$ cat config.mk
export PLATFORM = asap7
export DESIGN_NAME = dual_issue_scheduler
export DESIGN_NICKNAME = d
export VERILOG_FILES = /design/src/rtl/dual_issue_scheduler_pkg.sv /design/src/rtl/sched_scoreboard.sv /design/src/rtl/dual_issue_scheduler.sv
export SDC_FILE = /design/constraint.sdc
export NUM_CORES = 1
export LEC_CHECK = 0
export ABC_AREA = 1
export BUFFER_PORTS_ARGS = -buffer_cell BUFx2_ASAP7_75t_R
export CORE_MARGIN = 0.75
export CORE_UTILIZATION = 45
export CORNER = TC
export DETAILED_ROUTE_END_ITERATION = 10
export GPL_TIMING_DRIVEN = 0
export PLACE_DENSITY = 0.65
export REMOVE_ABC_BUFFERS = 1
export SYNTH_ARGS = -nofsm -noshare
export SYNTH_HDL_FRONTEND = slang
export SYNTH_HIERARCHICAL = 1
export SYNTH_MINIMUM_KEEP_SIZE = 0
export SYNTH_SLANG_ARGS = --single-unit
$ cat constraint.sdc
# times in ps, capacitances in fF
create_clock -name i_clk -period 1020 [get_ports i_clk]
set_clock_uncertainty 10 [all_clocks]
set_input_delay 153 -clock i_clk [delete_from_list [all_inputs] [get_ports i_clk]]
set_output_delay 153 -clock i_clk [all_outputs]
set_load 3 [all_outputs]
$ cat src/rtl/dual_issue_scheduler_pkg.sv
// Shared defaults and MD-unit state encoding for the dual-issue scheduler.
package dual_issue_scheduler_pkg;

  localparam int REG_AW_DEF   = 5;
  localparam int NUM_REGS_DEF = 32;
  localparam int MD_LAT_DEF   = 4;
  localparam int MD_CNT_W     = 4;

  typedef enum logic {
    MD_IDLE = 1'b0,
    MD_BUSY = 1'b1
  } md_state_e;

  // Counter preload so that the unit reads busy for exactly lat cycles.
  function automatic logic [MD_CNT_W-1:0] md_load(input int lat);
    return MD_CNT_W'(lat - 1);
  endfunction

endpackage

$ cat src/rtl/sched_scoreboard.sv
// Outstanding-destination scoreboard: set on issue, clear on commit,
// with commit-bypassed hazard lookup for both decode slots.
module sched_scoreboard
  import dual_issue_scheduler_pkg::*;
#(
  parameter int REG_AW   = REG_AW_DEF,
  parameter int NUM_REGS = NUM_REGS_DEF
) (
  input  logic              i_clk,
  input  logic              i_rst,
  input  logic              set1_en,
  input  logic [REG_AW-1:0] set1_rd,
  input  logic              set2_en,
  input  logic [REG_AW-1:0] set2_rd,
  input  logic              clr1_en,
  input  logic [REG_AW-1:0] clr1_rd,
  input  logic              clr2_en,
  input  logic [REG_AW-1:0] clr2_rd,
  input  logic [REG_AW-1:0] s1_rs,
  input  logic [REG_AW-1:0] s1_rt,
  input  logic [REG_AW-1:0] s1_rd,
  input  logic              s1_we,
  input  logic [REG_AW-1:0] s2_rs,
  input  logic [REG_AW-1:0] s2_rt,
  input  logic [REG_AW-1:0] s2_rd,
  input  logic              s2_we,
  output logic              s1_hit,
  output logic              s2_hit
);

  logic [NUM_REGS-1:0] sb;
  logic [NUM_REGS-1:0] clr_mask;
  logic [NUM_REGS-1:0] set_mask;
  logic [NUM_REGS-1:0] sb_byp;

  // Register 0 is hard-wired, so it is never allowed into the set mask.
  always_comb begin
    clr_mask = '0;
    set_mask = '0;
    if (clr1_en) clr_mask[clr1_rd] = 1'b1;
    if (clr2_en) clr_mask[clr2_rd] = 1'b1;
    if (set1_en && (set1_rd != '0)) set_mask[set1_rd] = 1'b1;
    if (set2_en && (set2_rd != '0)) set_mask[set2_rd] = 1'b1;
  end

  assign sb_byp = sb & ~clr_mask;

  assign s1_hit = sb_byp[s1_rs] | sb_byp[s1_rt] | (s1_we & sb_byp[s1_rd]);
  assign s2_hit = sb_byp[s2_rs] | sb_byp[s2_rt] | (s2_we & sb_byp[s2_rd]);

  // Set is applied after clear so a same-cycle set wins.
  always_ff @(posedge i_clk or posedge i_rst) begin
    if (i_rst) sb <= '0;
    else       sb <= sb_byp | set_mask;
  end

endmodule

$ cat src/rtl/dual_issue_scheduler.sv
// In-order dual-issue controller: hazard-gated acks, MD-unit arbitration, execute CEs.
// Optional performance counters are built when SCHED_PERF_EN is defined.
module dual_issue_scheduler
  import dual_issue_scheduler_pkg::*;
#(
  parameter int REG_AW   = REG_AW_DEF,
  parameter int NUM_REGS = NUM_REGS_DEF,
  parameter int MD_LAT   = MD_LAT_DEF
) (
  input  logic              i_clk,
  input  logic              i_rst,
  input  logic              ds1_i_valid,
  input  logic [REG_AW-1:0] ds1_i_rs,
  input  logic [REG_AW-1:0] ds1_i_rt,
  input  logic [REG_AW-1:0] ds1_i_rd,
  input  logic              ds1_i_we,
  input  logic              ds1_i_md,
  input  logic              ds2_i_valid,
  input  logic [REG_AW-1:0] ds2_i_rs,
  input  logic [REG_AW-1:0] ds2_i_rt,
  input  logic [REG_AW-1:0] ds2_i_rd,
  input  logic              ds2_i_we,
  input  logic              ds2_i_md,
  input  logic              cd1_i_we,
  input  logic [REG_AW-1:0] cd1_i_rd,
  input  logic              cd2_i_we,
  input  logic [REG_AW-1:0] cd2_i_rd,
  output logic              ds1_o_ack,
  output logic              ds2_o_ack,
  output logic              es1_o_ce,
  output logic              es2_o_ce,
  output logic              o_md_busy
`ifdef SCHED_PERF_EN
  ,
  output logic [31:0]       o_stall_raw_cnt,
  output logic [31:0]       o_stall_md_cnt,
  output logic [31:0]       o_dual_cnt
`endif
);

  md_state_e             md_state, md_state_nxt;
  logic [MD_CNT_W-1:0]   md_cnt, md_cnt_nxt;
  logic                  hit1, hit2;
  logic                  md_free;
  logic                  raw_pair, waw_pair;
  logic                  md_issue;

  sched_scoreboard #(
    .REG_AW   (REG_AW),
    .NUM_REGS (NUM_REGS)
  ) u_sb (
    .i_clk   (i_clk),
    .i_rst   (i_rst),
    .set1_en (ds1_o_ack & ds1_i_we),
    .set1_rd (ds1_i_rd),
    .set2_en (ds2_o_ack & ds2_i_we),
    .set2_rd (ds2_i_rd),
    .clr1_en (cd1_i_we),
    .clr1_rd (cd1_i_rd),
    .clr2_en (cd2_i_we),
    .clr2_rd (cd2_i_rd),
    .s1_rs   (ds1_i_rs),
    .s1_rt   (ds1_i_rt),
    .s1_rd   (ds1_i_rd),
    .s1_we   (ds1_i_we),
    .s2_rs   (ds2_i_rs),
    .s2_rt   (ds2_i_rt),
    .s2_rd   (ds2_i_rd),
    .s2_we   (ds2_i_we),
    .s1_hit  (hit1),
    .s2_hit  (hit2)
  );

  assign md_free  = (md_state == MD_IDLE);
  assign raw_pair = ds1_i_we && (ds1_i_rd != '0) &&
                    ((ds1_i_rd == ds2_i_rs) || (ds1_i_rd == ds2_i_rt));
  assign waw_pair = ds1_i_we && ds2_i_we && (ds1_i_rd != '0) && (ds1_i_rd == ds2_i_rd);

  // Slot 2 is only considered once the older slot is known to issue.
  assign ds1_o_ack = !i_rst && ds1_i_valid && !hit1 && (!ds1_i_md || md_free);
  assign ds2_o_ack = ds1_o_ack && ds2_i_valid && !hit2 && !raw_pair && !waw_pair &&
                     !(ds1_i_md && ds2_i_md) && (!ds2_i_md || md_free);

  assign md_issue  = (ds1_o_ack && ds1_i_md) || (ds2_o_ack && ds2_i_md);
  assign o_md_busy = (md_state == MD_BUSY);

  always_comb begin
    md_state_nxt = md_state;
    md_cnt_nxt   = md_cnt;
    case (md_state)
      MD_IDLE: begin
        if (md_issue) begin
          md_state_nxt = MD_BUSY;
          md_cnt_nxt   = md_load(MD_LAT);
        end
      end
      MD_BUSY: begin
        if (md_cnt == '0) md_state_nxt = MD_IDLE;
        else              md_cnt_nxt   = md_cnt - MD_CNT_W'(1);
      end
    endcase
  end

  // Stage boundary: issue decision to execute clock-enables and MD state.
  always_ff @(posedge i_clk or posedge i_rst) begin
    if (i_rst) begin
      md_state <= MD_IDLE;
      md_cnt   <= '0;
      es1_o_ce <= 1'b0;
      es2_o_ce <= 1'b0;
    end else begin
      md_state <= md_state_nxt;
      md_cnt   <= md_cnt_nxt;
      es1_o_ce <= ds1_o_ack;
      es2_o_ce <= ds2_o_ack;
    end
  end

`ifdef SCHED_PERF_EN
  function automatic logic [31:0] sat_inc(input logic [31:0] v);
    return (v == '1) ? v : v + 32'd1;
  endfunction

  always_ff @(posedge i_clk or posedge i_rst) begin
    if (i_rst) begin
      o_stall_raw_cnt <= '0;
      o_stall_md_cnt  <= '0;
      o_dual_cnt      <= '0;
    end else begin
      if (ds1_i_valid && hit1)                o_stall_raw_cnt <= sat_inc(o_stall_raw_cnt);
      if (ds1_i_valid && ds1_i_md && !md_free) o_stall_md_cnt  <= sat_inc(o_stall_md_cnt);
      if (ds1_o_ack && ds2_o_ack)             o_dual_cnt      <= sat_inc(o_dual_cnt);
    end
  end
`endif

endmodule

==> results.json, run 1 <==
{
  "route.m3.wl_mm": 1.408,
  "r2r_end": "u_sb/sb[25]",
  "first_pass_iters": 4,
  "m4_length_um": 366,
  "period_share": 0.7664,
  "hold_buffers": 0,
  "wl_m2_mm": 1.124,
  "fin_util": 0.4830,
  "synthSimpleGateAreaFrac": 0.3025,
  "detailed_place_hpwl_mm": 2.186,
  "cts_resized": 0,
  "reg2regPathDepth": 20,
  "die_area_um2": 277.3,
  "place_area_um2": 107.6,
  "yosys.area_share.adder": 0,
  "clk_latency_ps": 59,
  "yosysWarnings": 33,
  "rsz0062_at_grt": "false",
  "vias": 8582,
  "vias_per_cell": 8.236,
  "path_clk_slew_ps": 26,
  "layout.nets": 981,
  "hold_class": "flip-flop to flip-flop",
  "die_h_um": 16.65,
  "area_delta_synth_final_pct": 4.953,
  "cp-endpoint": "ds2_o_ack",
  "worstPathArrival_ps": 619,
  "synth_compound_area_frac": 0.4401,
  "ys_types": 30,
  "peakVddDrop_v": 0.001029,
  "die_w_um": 16.65,
  "ctsHtreeMaxLevel": 2,
  "tightest_slew_ps": 272.1,
  "worstReg2RegStart": "u_sb/sb[5]",
  "grt_first_pass_wirelength_mm": 4.318,
  "io_pins": 55,
  "synth_area_um2": 103.3,
  "cts_tree": "built",
  "antenna_cells": 0,
  "power.density_nw_per_um2": 2172,
  "p_leak_nw": 70.74,
  "clock-root-buffer": "BUFx4",
  "postCtsSetupBuffers": 0,
  "gp_congestion": 0.6840,
  "cp-startpoint": "cd1_i_rd[1]",
  "synth_comb_area_leader": "compound AO/OA/AOI/OAI gates",
  "syn_area_per_cell_um2": 0.1176,
  "ys_ff_latch": 39,
  "hold_ws_ps": 71.15,
  "status": "completed",
  "io_buffers": 54,
  "drc": 0,
  "grt_max_degree": 33,
  "maxCapViolations": 0,
  "initial_utilization": 0.4602,
  "timing.final.hold_violations": 0,
  "drt_iter0_markers": 126,
  "numCtsBuffers": 5,
  "setup_viol": 0,
  "slew_viol_final": 0,
  "cp-start-kind": "primary input",
  "critPathKind": "primary input to output port",
  "wirelength_mm": 2.952,
  "coreArea_um2": 224.5,
  "drtAntennaViolNets": 0,
  "cts.sinks": 39,
  "max_freq_ghz": 1.279,
  "grtUsageTotal": 0.1270,
  "design_area_um2": 108.4,
  "worstSetupEndpointType": "output port",
  "synthCells": 879,
  "cp_max_fo": 8,
  "r2r_slack_ps": 473,
  "grt_pass1_vias": 7388,
  "row_count": 55,
  "period_needed_ps": 781.7,
  "drive_gt1_frac": 0.2135,
  "ys_seq_area_frac": 0.1431,
  "overflow": 0,
  "max-clock-path-buffers": 2,
  "avgRoutedWirePerCell_um": 2.833,
  "p_total_mw": 0.2355,
  "relSlewSlack": 0.1498,
  "fin_tns_setup_ps": 0,
  "yosys.area_share.xor_xnor": 0.03259,
  "cp.required_ps": 857
}
==> cells in the mapped netlist <==
library cell | instances | area, um2
XOR2x2 | 8 | 1.283
AOI21x1 | 237 | 27.64
BUFx6f | 9 | 1.312
NOR2x2 | 10 | 1.458
TIEHIx1 | 2 | 0.08748
INVx2 | 19 | 1.108
NOR2x1 | 92 | 8.048
OA21x2 | 1 | 0.1021
DFFASRHQNx1 | 39 | 14.78
NAND3x1 | 3 | 0.4811
OAI21x1 | 110 | 12.83
BUFx3 | 11 | 0.9623
BUFx2 | 23 | 1.677
NAND2x1 | 34 | 2.974
AOI211x1 | 2 | 0.3499
INVx5 | 1 | 0.1021
BUFx4f | 2 | 0.2333
INVx4 | 2 | 0.1750
AND2x2 | 30 | 2.624
NOR3x2 | 8 | 2.333
OR3x1 | 56 | 4.899
AO21x1 | 52 | 4.549
INVx3 | 1 | 0.07290
AND3x4 | 4 | 0.8165
INVx1 | 56 | 2.449
XNOR2x2 | 13 | 2.085
AND3x1 | 4 | 0.3499
BUFx12f | 1 | 0.2624
NAND2x2 | 40 | 5.832
NOR3x1 | 9 | 1.443
==> metal layers <==
layer | up-vias | track usage | part of all wire
M5 | 2 | 0.02086 | 0.018
M4 | 53 | 0.03389 | 0.12
M7 | - | 0 | 0
M1 | 3054 | - | -
M2 | 4793 | 0.3135 | 0.38
M6 | 0 | 0 | 0
M3 | 680 | 0.2486 | 0.48
==> through the flow <==
step | std cells | setup WS, ps
final | 1042 | 238.3
after global placement | 1034 | 244.1
after CTS | 1042 | 239.8
after floorplan | 870 | 333.9
after detailed placement | 1034 | 240.5
after global routing | 1042 | 217.1
==> cells in the final DEF (no fill, tap or decap), drive strengths merged <==
cell and n:
AOI21 237, NOR3 17, OA21 1, INV 82, AO21 52, NAND3 3, XNOR2 13, AND2 30
DFFASRHQN 39, TIEHI 39, AND3 8, NAND2 74, OR3 56, AOI211 2, OAI21 110, XOR2 8
BUF 59, NOR2 102
==> flip-flops by register name (all words and copies together), names as in the netlist <==
name / count
u_sb/sb: 32
md_cnt: 4
es1_o_ce: 1
es2_o_ce: 1
o_md_busy: 1
==> power breakdown <==
group          leakage, nW  switching, mW  internal, mW
Combinational         63.6         0.0992        0.0549
Sequential            6.17        0.00556        0.0472
Clock                0.955         0.0180        0.0106
Total                 70.7          0.123         0.113
==> cell type report <==
| cell class | count | area (um2) |
|---|---|---|
| clock buffer | 5 | 0.5103 |
| tap | 110 | 3.208 |
| sequential | 39 | 14.78 |
| timing repair buffer | 54 | 3.937 |
| inverter | 79 | 3.907 |
| multi-input combinational | 713 | 80.10 |
| tie | 39 | 1.706 |
| fill | 1302 | 116.1 |
| clock inverter | 3 | 0.2916 |
==> kinds of logic after synthesis <==
logic type	Yosys count
XOR/XNOR	21
buffers and inverters	125
AND/OR/NAND/NOR	290
flip-flops	39
AO/OA/AOI/OAI	402
other	2
==> worst min-delay path by stage <==
stage               startpoint         to  slack (ps)  cells past startpoint
CTS                  md_cnt[2]  md_cnt[2]          71                      3
finish               md_cnt[2]  md_cnt[2]          71                      3
detailed placement   md_cnt[2]  md_cnt[2]          73                      3
floorplan            md_cnt[2]  md_cnt[2]          68                      3
global placement     md_cnt[2]  md_cnt[2]          71                      3
global route         md_cnt[3]  md_cnt[3]          75                      3
==> critical path: stages <==
cell and delay (ps):
BUFx2 22, INVx2 13, AND3x1 94, NAND2x2 44, NAND2x1 38, NOR2x1 18, OAI21x1 20, OAI21x1 14
OAI21x1 20, NOR2x1 14, OAI21x1 20, NAND2x2 11, NOR2x1 24, NAND3x1 24, NOR2x1 19, OAI21x1 14
OAI21x1 22, BUFx2 29
No activity file was read; power rests on OpenSTA's default activity.
==> run 2: changes to the inputs <==
Settings changed: ABC_AREA 1 to 0, PLACE_DENSITY 0.65 to 0.66.
Clock period 1020 ps to 776 ps, I/O delays scaled along.
==> run 2 against run 1 <==
  * The flow now finishes with violations (negative setup slack)
  * Sequential share of layout area increased by 4.2 points
  * Core utilization is 2.5 points higher
  * Cell count down 24%
  * Setup slack got worse by 240 ps
  * Critical path depth is 4 lower
  * Largest cell class unchanged
==> results.json, run 2 <==
{
  "yosys.area.top_type": "DFFASRHQNx1",
  "antenna_cells": 0,
  "power.density_nw_per_um2": 2795,
  "cts.sinks": 39,
  "drtAntennaViolNets": 0,
  "clk_latency_ps": 57,
  "largestRegisters": "u_sb/sb (32), md_cnt (4)",
  "ys_ff_latch": 39,
  "drt_iter0_markers": 298,
  "violations": "negative setup slack",
  "overflow": 0,
  "status": "finished, violations left",
  "cp_max_fo": 11,
  "cp-start-kind": "primary input",
  "path_clk_slew_ps": 25,
  "largest_reg_flops": 32,
  "drc": 0,
  "coreArea_um2": 163.1,
  "yosysWarnings": 33,
  "peakVddDrop_v": 0.0008360,
  "die_area_um2": 206.4,
  "timing.final.hold_violations": 0,
  "critPathKind": "primary input to output port",
  "hold_ws_ps": 52.25,
  "wl_m2_um": 728,
  "max-clock-path-buffers": 2,
  "hold_class": "flip-flop to flip-flop",
  "vias_per_cell": 9.195,
  "multi_input_area_um2": 53.19,
  "p_leak_nw": 57.58,
  "maxCapViolations": 0,
  "period_share": 1.002,
  "first_pass_iters": 4,
  "worstPathArrival_ps": 651,
  "final_common_cell": "INVx1",
  "top_register": "u_sb/sb",
  "cts_tree": "built",
  "ys_types": 45,
  "m4_length_um": 435,
  "syn_area_per_cell_um2": 0.1224,
  "synth_commonest_cells": "72 x INVx1, 66 x AND3x1, 43 x AO221x1",
  "initial_utilization": 0.4569,
  "synth_most_common_cell": "INVx1",
  "synth_area_um2": 74.52,
  "regArea_um2": 14.78,
  "avgRoutedWirePerCell_um": 3.048,
  "fill_cells": 865,
  "clock-root-buffer": "BUFx4",
  "ctsHtreeMaxLevel": 2,
  "tightest_slew_ps": 267.9,
  "grt_max_degree": 33,
  "synthCells": 609,
  "die_w_um": 14.37,
  "die_h_um": 14.37,
  "io_buffers": 54,
  "area_delta_synth_final_pct": 11.13,
  "grt_first_pass_wirelength_mm": 3.481,
  "cp.required_ps": 650,
  "ys.flop_type": "DFFASRHQNx1",
  "numCtsBuffers": 5,
  "synth.area.top_cells": "DFFASRHQNx1 20%, AO221x1 8.4%, AND3x1 7.7%",
  "worst_slack_ps": -1.454,
  "setup_viol": 1,
  "vias": 7319,
  "detailed_place_hpwl_mm": 1.734,
  "row_count": 47,
  "max_freq_ghz": 1.286,
  "slew_viol_final": 0,
  "drive_gt1_frac": 0.2877,
  "layout.nets": 751,
  "worstSetupEndpointType": "output port",
  "wirelength_mm": 2.426,
  "io_pins": 55,
  "gp_congestion": 0.5916,
  "ys_seq_area_frac": 0.1984,
  "relSlewSlack": 0.1629,
  "route.m3.wl_mm": 1.161,
  "grtUsageTotal": 0.1370,
  "grt_pass1_vias": 6175,
  "period_needed_ps": 777.5,
  "async_flop_share": 1.000,
  "synth_top_area_frac": 0.1984,
  "fin_tns_setup_ps": -1.454,
  "highest_layer": "M6",
  "layout_common_cells": "72 x INVx1, 66 x AND3x1, 54 x BUFx2, 42 x AO221x1"
}
[run 2: path summary, 6_finish.rpt]
check                              end         from  cells after the start  slack [ps]
max                          ds2_o_ack  cd1_i_rd[1]                     14          -1
min                          md_cnt[3]    md_cnt[3]                      1          52
max reg2reg                 u_sb/sb[3]  u_sb/sb[23]                     13         172
min reg2reg                  md_cnt[3]    md_cnt[3]                      1          52
max in group asynchronous  u_sb/sb[28]        i_rst                      2         592
min in group asynchronous    md_cnt[3]        i_rst                      2          59
[run 2: layer usage]
metal  vias up  GRT usage
M1        2538          -
M2        3830     0.3039
M3         846     0.2820
M4          99    0.04089
M5           6    0.03755
M6           0          0
M7           -          0
[run 2: repair_timing]
| item | 4_1_cts | 5_1_grt |
|---|---|---|
| pin swaps | 8 | 5 |
| resized for setup | 1 | 0 |
| endpoints found under the setup margin | 1 | 1 |
| hold buffers | 0 | 0 |
| setup buffers | 14 | 12 |
[run 2: worst max-delay path: stages]
cell and delay [ps]:
BUFx2 29, INVx1 26, AND3x1 64, AOI221x1 42, AO32x1 41, OR5x1 51, AO21x1 23, OA211x2 37
OR5x1 57, NOR2x1 14, OA211x2 37, AND5x1 45, AO31x2 35, BUFx2 28
[run 2: logic make-up (layout without fill, tap and decap cells)]
group,after synthesis,count (layout),synth area share
AND/OR/NAND/NOR,249,249,0.3152
AO/OA/AOI/OAI,196,196,0.3661
buffers and inverters,108,164,0.08687
flip-flops,39,39,0.1984
XOR/XNOR,15,15,0.03228
other,2,39,0.001174
[run 2: cell type report]
class / count / area share
clock buffers: 5 / 0.006162
clock inverters: 3 / 0.002817
inverters: 76 / 0.04085
multi-input cells: 460 / 0.6423
flip-flops and latches: 39 / 0.1785
well taps: 94 / 0.03310
tie cells: 39 / 0.02060
repair buffers: 80 / 0.07570
[run 2: report_power, final]
part / internal (mW) / switching [mW] / total [mW] / leakage, nW
sequential: 0.0572 / 0.00824 / 0.0654 / 6.01
clock: 0.0134 / 0.0210 / 0.0344 / 0.853
combinational: 0.0579 / 0.0736 / 0.132 / 50.7
[run 2: stage by stage]
stage | power, mW | std cells | setup WS (ps) | util | instance area, um2
after CTS | 0.2215 | 784 | 1.609 | 0.5010 | 81.71
after detailed placement | 0.1789 | 762 | -30.63 | 0.4888 | 79.72
after global routing | 0.2368 | 796 | -0.3359 | 0.5078 | 82.81
after floorplan | 0.1456 | 614 | 90.64 | - | 73.05
final | 0.2314 | 796 | -1.454 | 0.5078 | 82.81
after global placement | 0.1777 | 762 | -30.66 | 0.4888 | 79.72
==> run 3: changes to the inputs <==
Settings changed: PLACE_DENSITY 0.66 to 0.65, SETUP_SLACK_MARGIN from default to 2.0.
==> run 3 against run 2 <==
  * Highest routed layer is now M5
  * Core utilization increased by 0.20 points
  * Largest power group unchanged
  * Worst hold slack improved by 0.29 ps
  * Global-route usage about the same
  * The run now ends clean
  * Largest cell class unchanged
==> results.json, run 3 (synthesis gave the netlist of run 2 again) <==
{
  "area_delta_synth_final_pct": 11.56,
  "detailed_place_hpwl_mm": 1.729,
  "hold_class": "flip-flop to flip-flop",
  "place_area_um2": 79.72,
  "critPathKind": "primary input to output port",
  "regArea_um2": 14.78,
  "layout_common_cells": "72 x INVx1, 65 x AND3x1, 54 x BUFx2, 42 x AO221x1",
  "drtAntennaViolNets": 0,
  "antenna_cells": 0,
  "io_buffers": 54,
  "row_count": 47,
  "overflow": 0,
  "route.m3.wl_mm": 1.129,
  "cp.required_ps": 650,
  "period_share": 0.9849,
  "dp.cells": 762,
  "rsz0062_at_grt": "false",
  "setup_viol": 0,
  "hold_ws_ps": 52.54,
  "cp_max_fo": 9,
  "power.density_nw_per_um2": 2801,
  "gr-usage-m3": 0.2703,
  "status": "completed",
  "die_w_um": 14.37,
  "numCtsBuffers": 5,
  "gp_congestion": 0.5941,
  "die_h_um": 14.37,
  "cp-start-kind": "primary input",
  "drt_iter0_markers": 327,
  "initial_utilization": 0.4569,
  "multi_input_area_um2": 53.20,
  "vias_per_cell": 9.231,
  "slew_viol_final": 0,
  "max-clock-path-buffers": 2,
  "finalNonFillerCells": 796,
  "fin_tns_setup_ps": 0,
  "wirelength_mm": 2.420,
  "drive_gt1_frac": 0.2892,
  "cts_tree": "built",
  "avgRoutedWirePerCell_um": 3.040,
  "grt_use_m4": 0.05045,
  "fin_util": 0.5097,
  "hold_buffers": 0,
  "io_pins": 55,
  "first_pass_iters": 4,
  "timing.final.hold_violations": 0,
  "wl_m2_um": 758,
  "design_area_um2": 83.14,
  "peakVddDrop_v": 0.0009458,
  "grtUsageTotal": 0.1370,
  "path_clk_slew_ps": 26,
  "coreArea_um2": 163.1,
  "layout.nets": 751,
  "grt_first_pass_wirelength_mm": 3.492,
  "die_area_um2": 206.4,
  "tightest_slew_ps": 262.9,
  "maxCapViolations": 0,
  "fill_cells": 883,
  "max_freq_ghz": 1.308,
  "final_common_cell": "INVx1",
  "ctsHtreeMaxLevel": 2,
  "worstPathArrival_ps": 638,
  "vias": 7348,
  "period_needed_ps": 764.3,
  "cts.sinks": 39,
  "use_m2": 0.3044,
  "largest_reg_flops": 32,
  "clk_latency_ps": 58,
  "grt_max_degree": 33,
  "worstSetupEndpointType": "output port",
  "p_leak_nw": 57.81,
  "relSlewSlack": 0.1785,
  "top_register": "u_sb/sb",
  "grt.busiest_layer": "M2",
  "largestRegisters": "u_sb/sb (32), md_cnt (4)",
  "clock-root-buffer": "BUFx4",
  "drc": 0,
  "m4_length_um": 423,
  "grt_pass1_vias": 6187
}
run 3: cell count changes in the layout (fill, tap and decap cells not counted), sizes merged:
cell	previous run	this run
INV	79	78
CKINVDC	0	1
run 3: report_power, final:
group	leakage, nW	internal [mW]	switching (mW)
logic	50.9	0.0583	0.0733
clock network	0.918	0.0138	0.0222
registers	6.01	0.0572	0.00810
total	57.8	0.129	0.104
run 3: timing repair:
item,4_1_cts,5_1_grt
setup endpoints to repair,1,1
setup buffers,13,13
resized for setup,1,1
pin swaps,8,5
hold endpoints to repair,0,0
run 3: path summary, 6_finish.rpt:
| check | cells past startpoint | from | slack (ps) | to |
|---|---|---|---|---|
| setup / recovery | 14 | cd1_i_rd[0] | 12 | ds2_o_ack |
| hold / removal | 1 | md_cnt[3] | 53 | md_cnt[3] |
| setup reg to reg | 15 | u_sb/sb[29] | 179 | u_sb/sb[3] |
| hold reg to reg | 1 | md_cnt[3] | 53 | md_cnt[3] |
| max in group asynchronous | 2 | i_rst | 594 | u_sb/sb[27] |
| min in group asynchronous | 2 | i_rst | 58 | o_md_busy |
run 3: routing by layer:
layer	vias to the layer above	part of all wire
M1	2538	-
M2	3882	0.31
M3	829	0.47
M4	99	0.17
M5	0	0.045
M6	0	0
M7	-	0
run 3: cell type report:
type | instances | share of cell area
clock buffer | 5 | 0.006138
clock inverter | 3 | 0.005787
inverter | 76 | 0.04069
multi-input combinational | 460 | 0.6400
sequential | 39 | 0.1778
tap | 94 | 0.03297
tie | 39 | 0.02052
timing repair buffer | 80 | 0.07611
run 3: metrics by stage:
| step | total power [mW] | worst slack (ps) |
|---|---|---|
| after floorplan | 0.1456 | 90.64 |
| after global placement | 0.1779 | -28.81 |
| after detailed placement | 0.1790 | -27.70 |
| after CTS | 0.2231 | 2.774 |
| after global routing | 0.2397 | 2.070 |
| final | 0.2328 | 11.75 |
run 3: worst max-delay path: stages:
cell and delay, ps:
BUFx2 28, INVx2 13, AND3x1 55, AOI221x1 83
AO22x1 49, AO221x1 31, OR3x1 29, AND5x1 24
OR5x1 46, NOR2x1 14, OA211x2 36, AND5x1 45
AO31x2 35, BUFx2 28
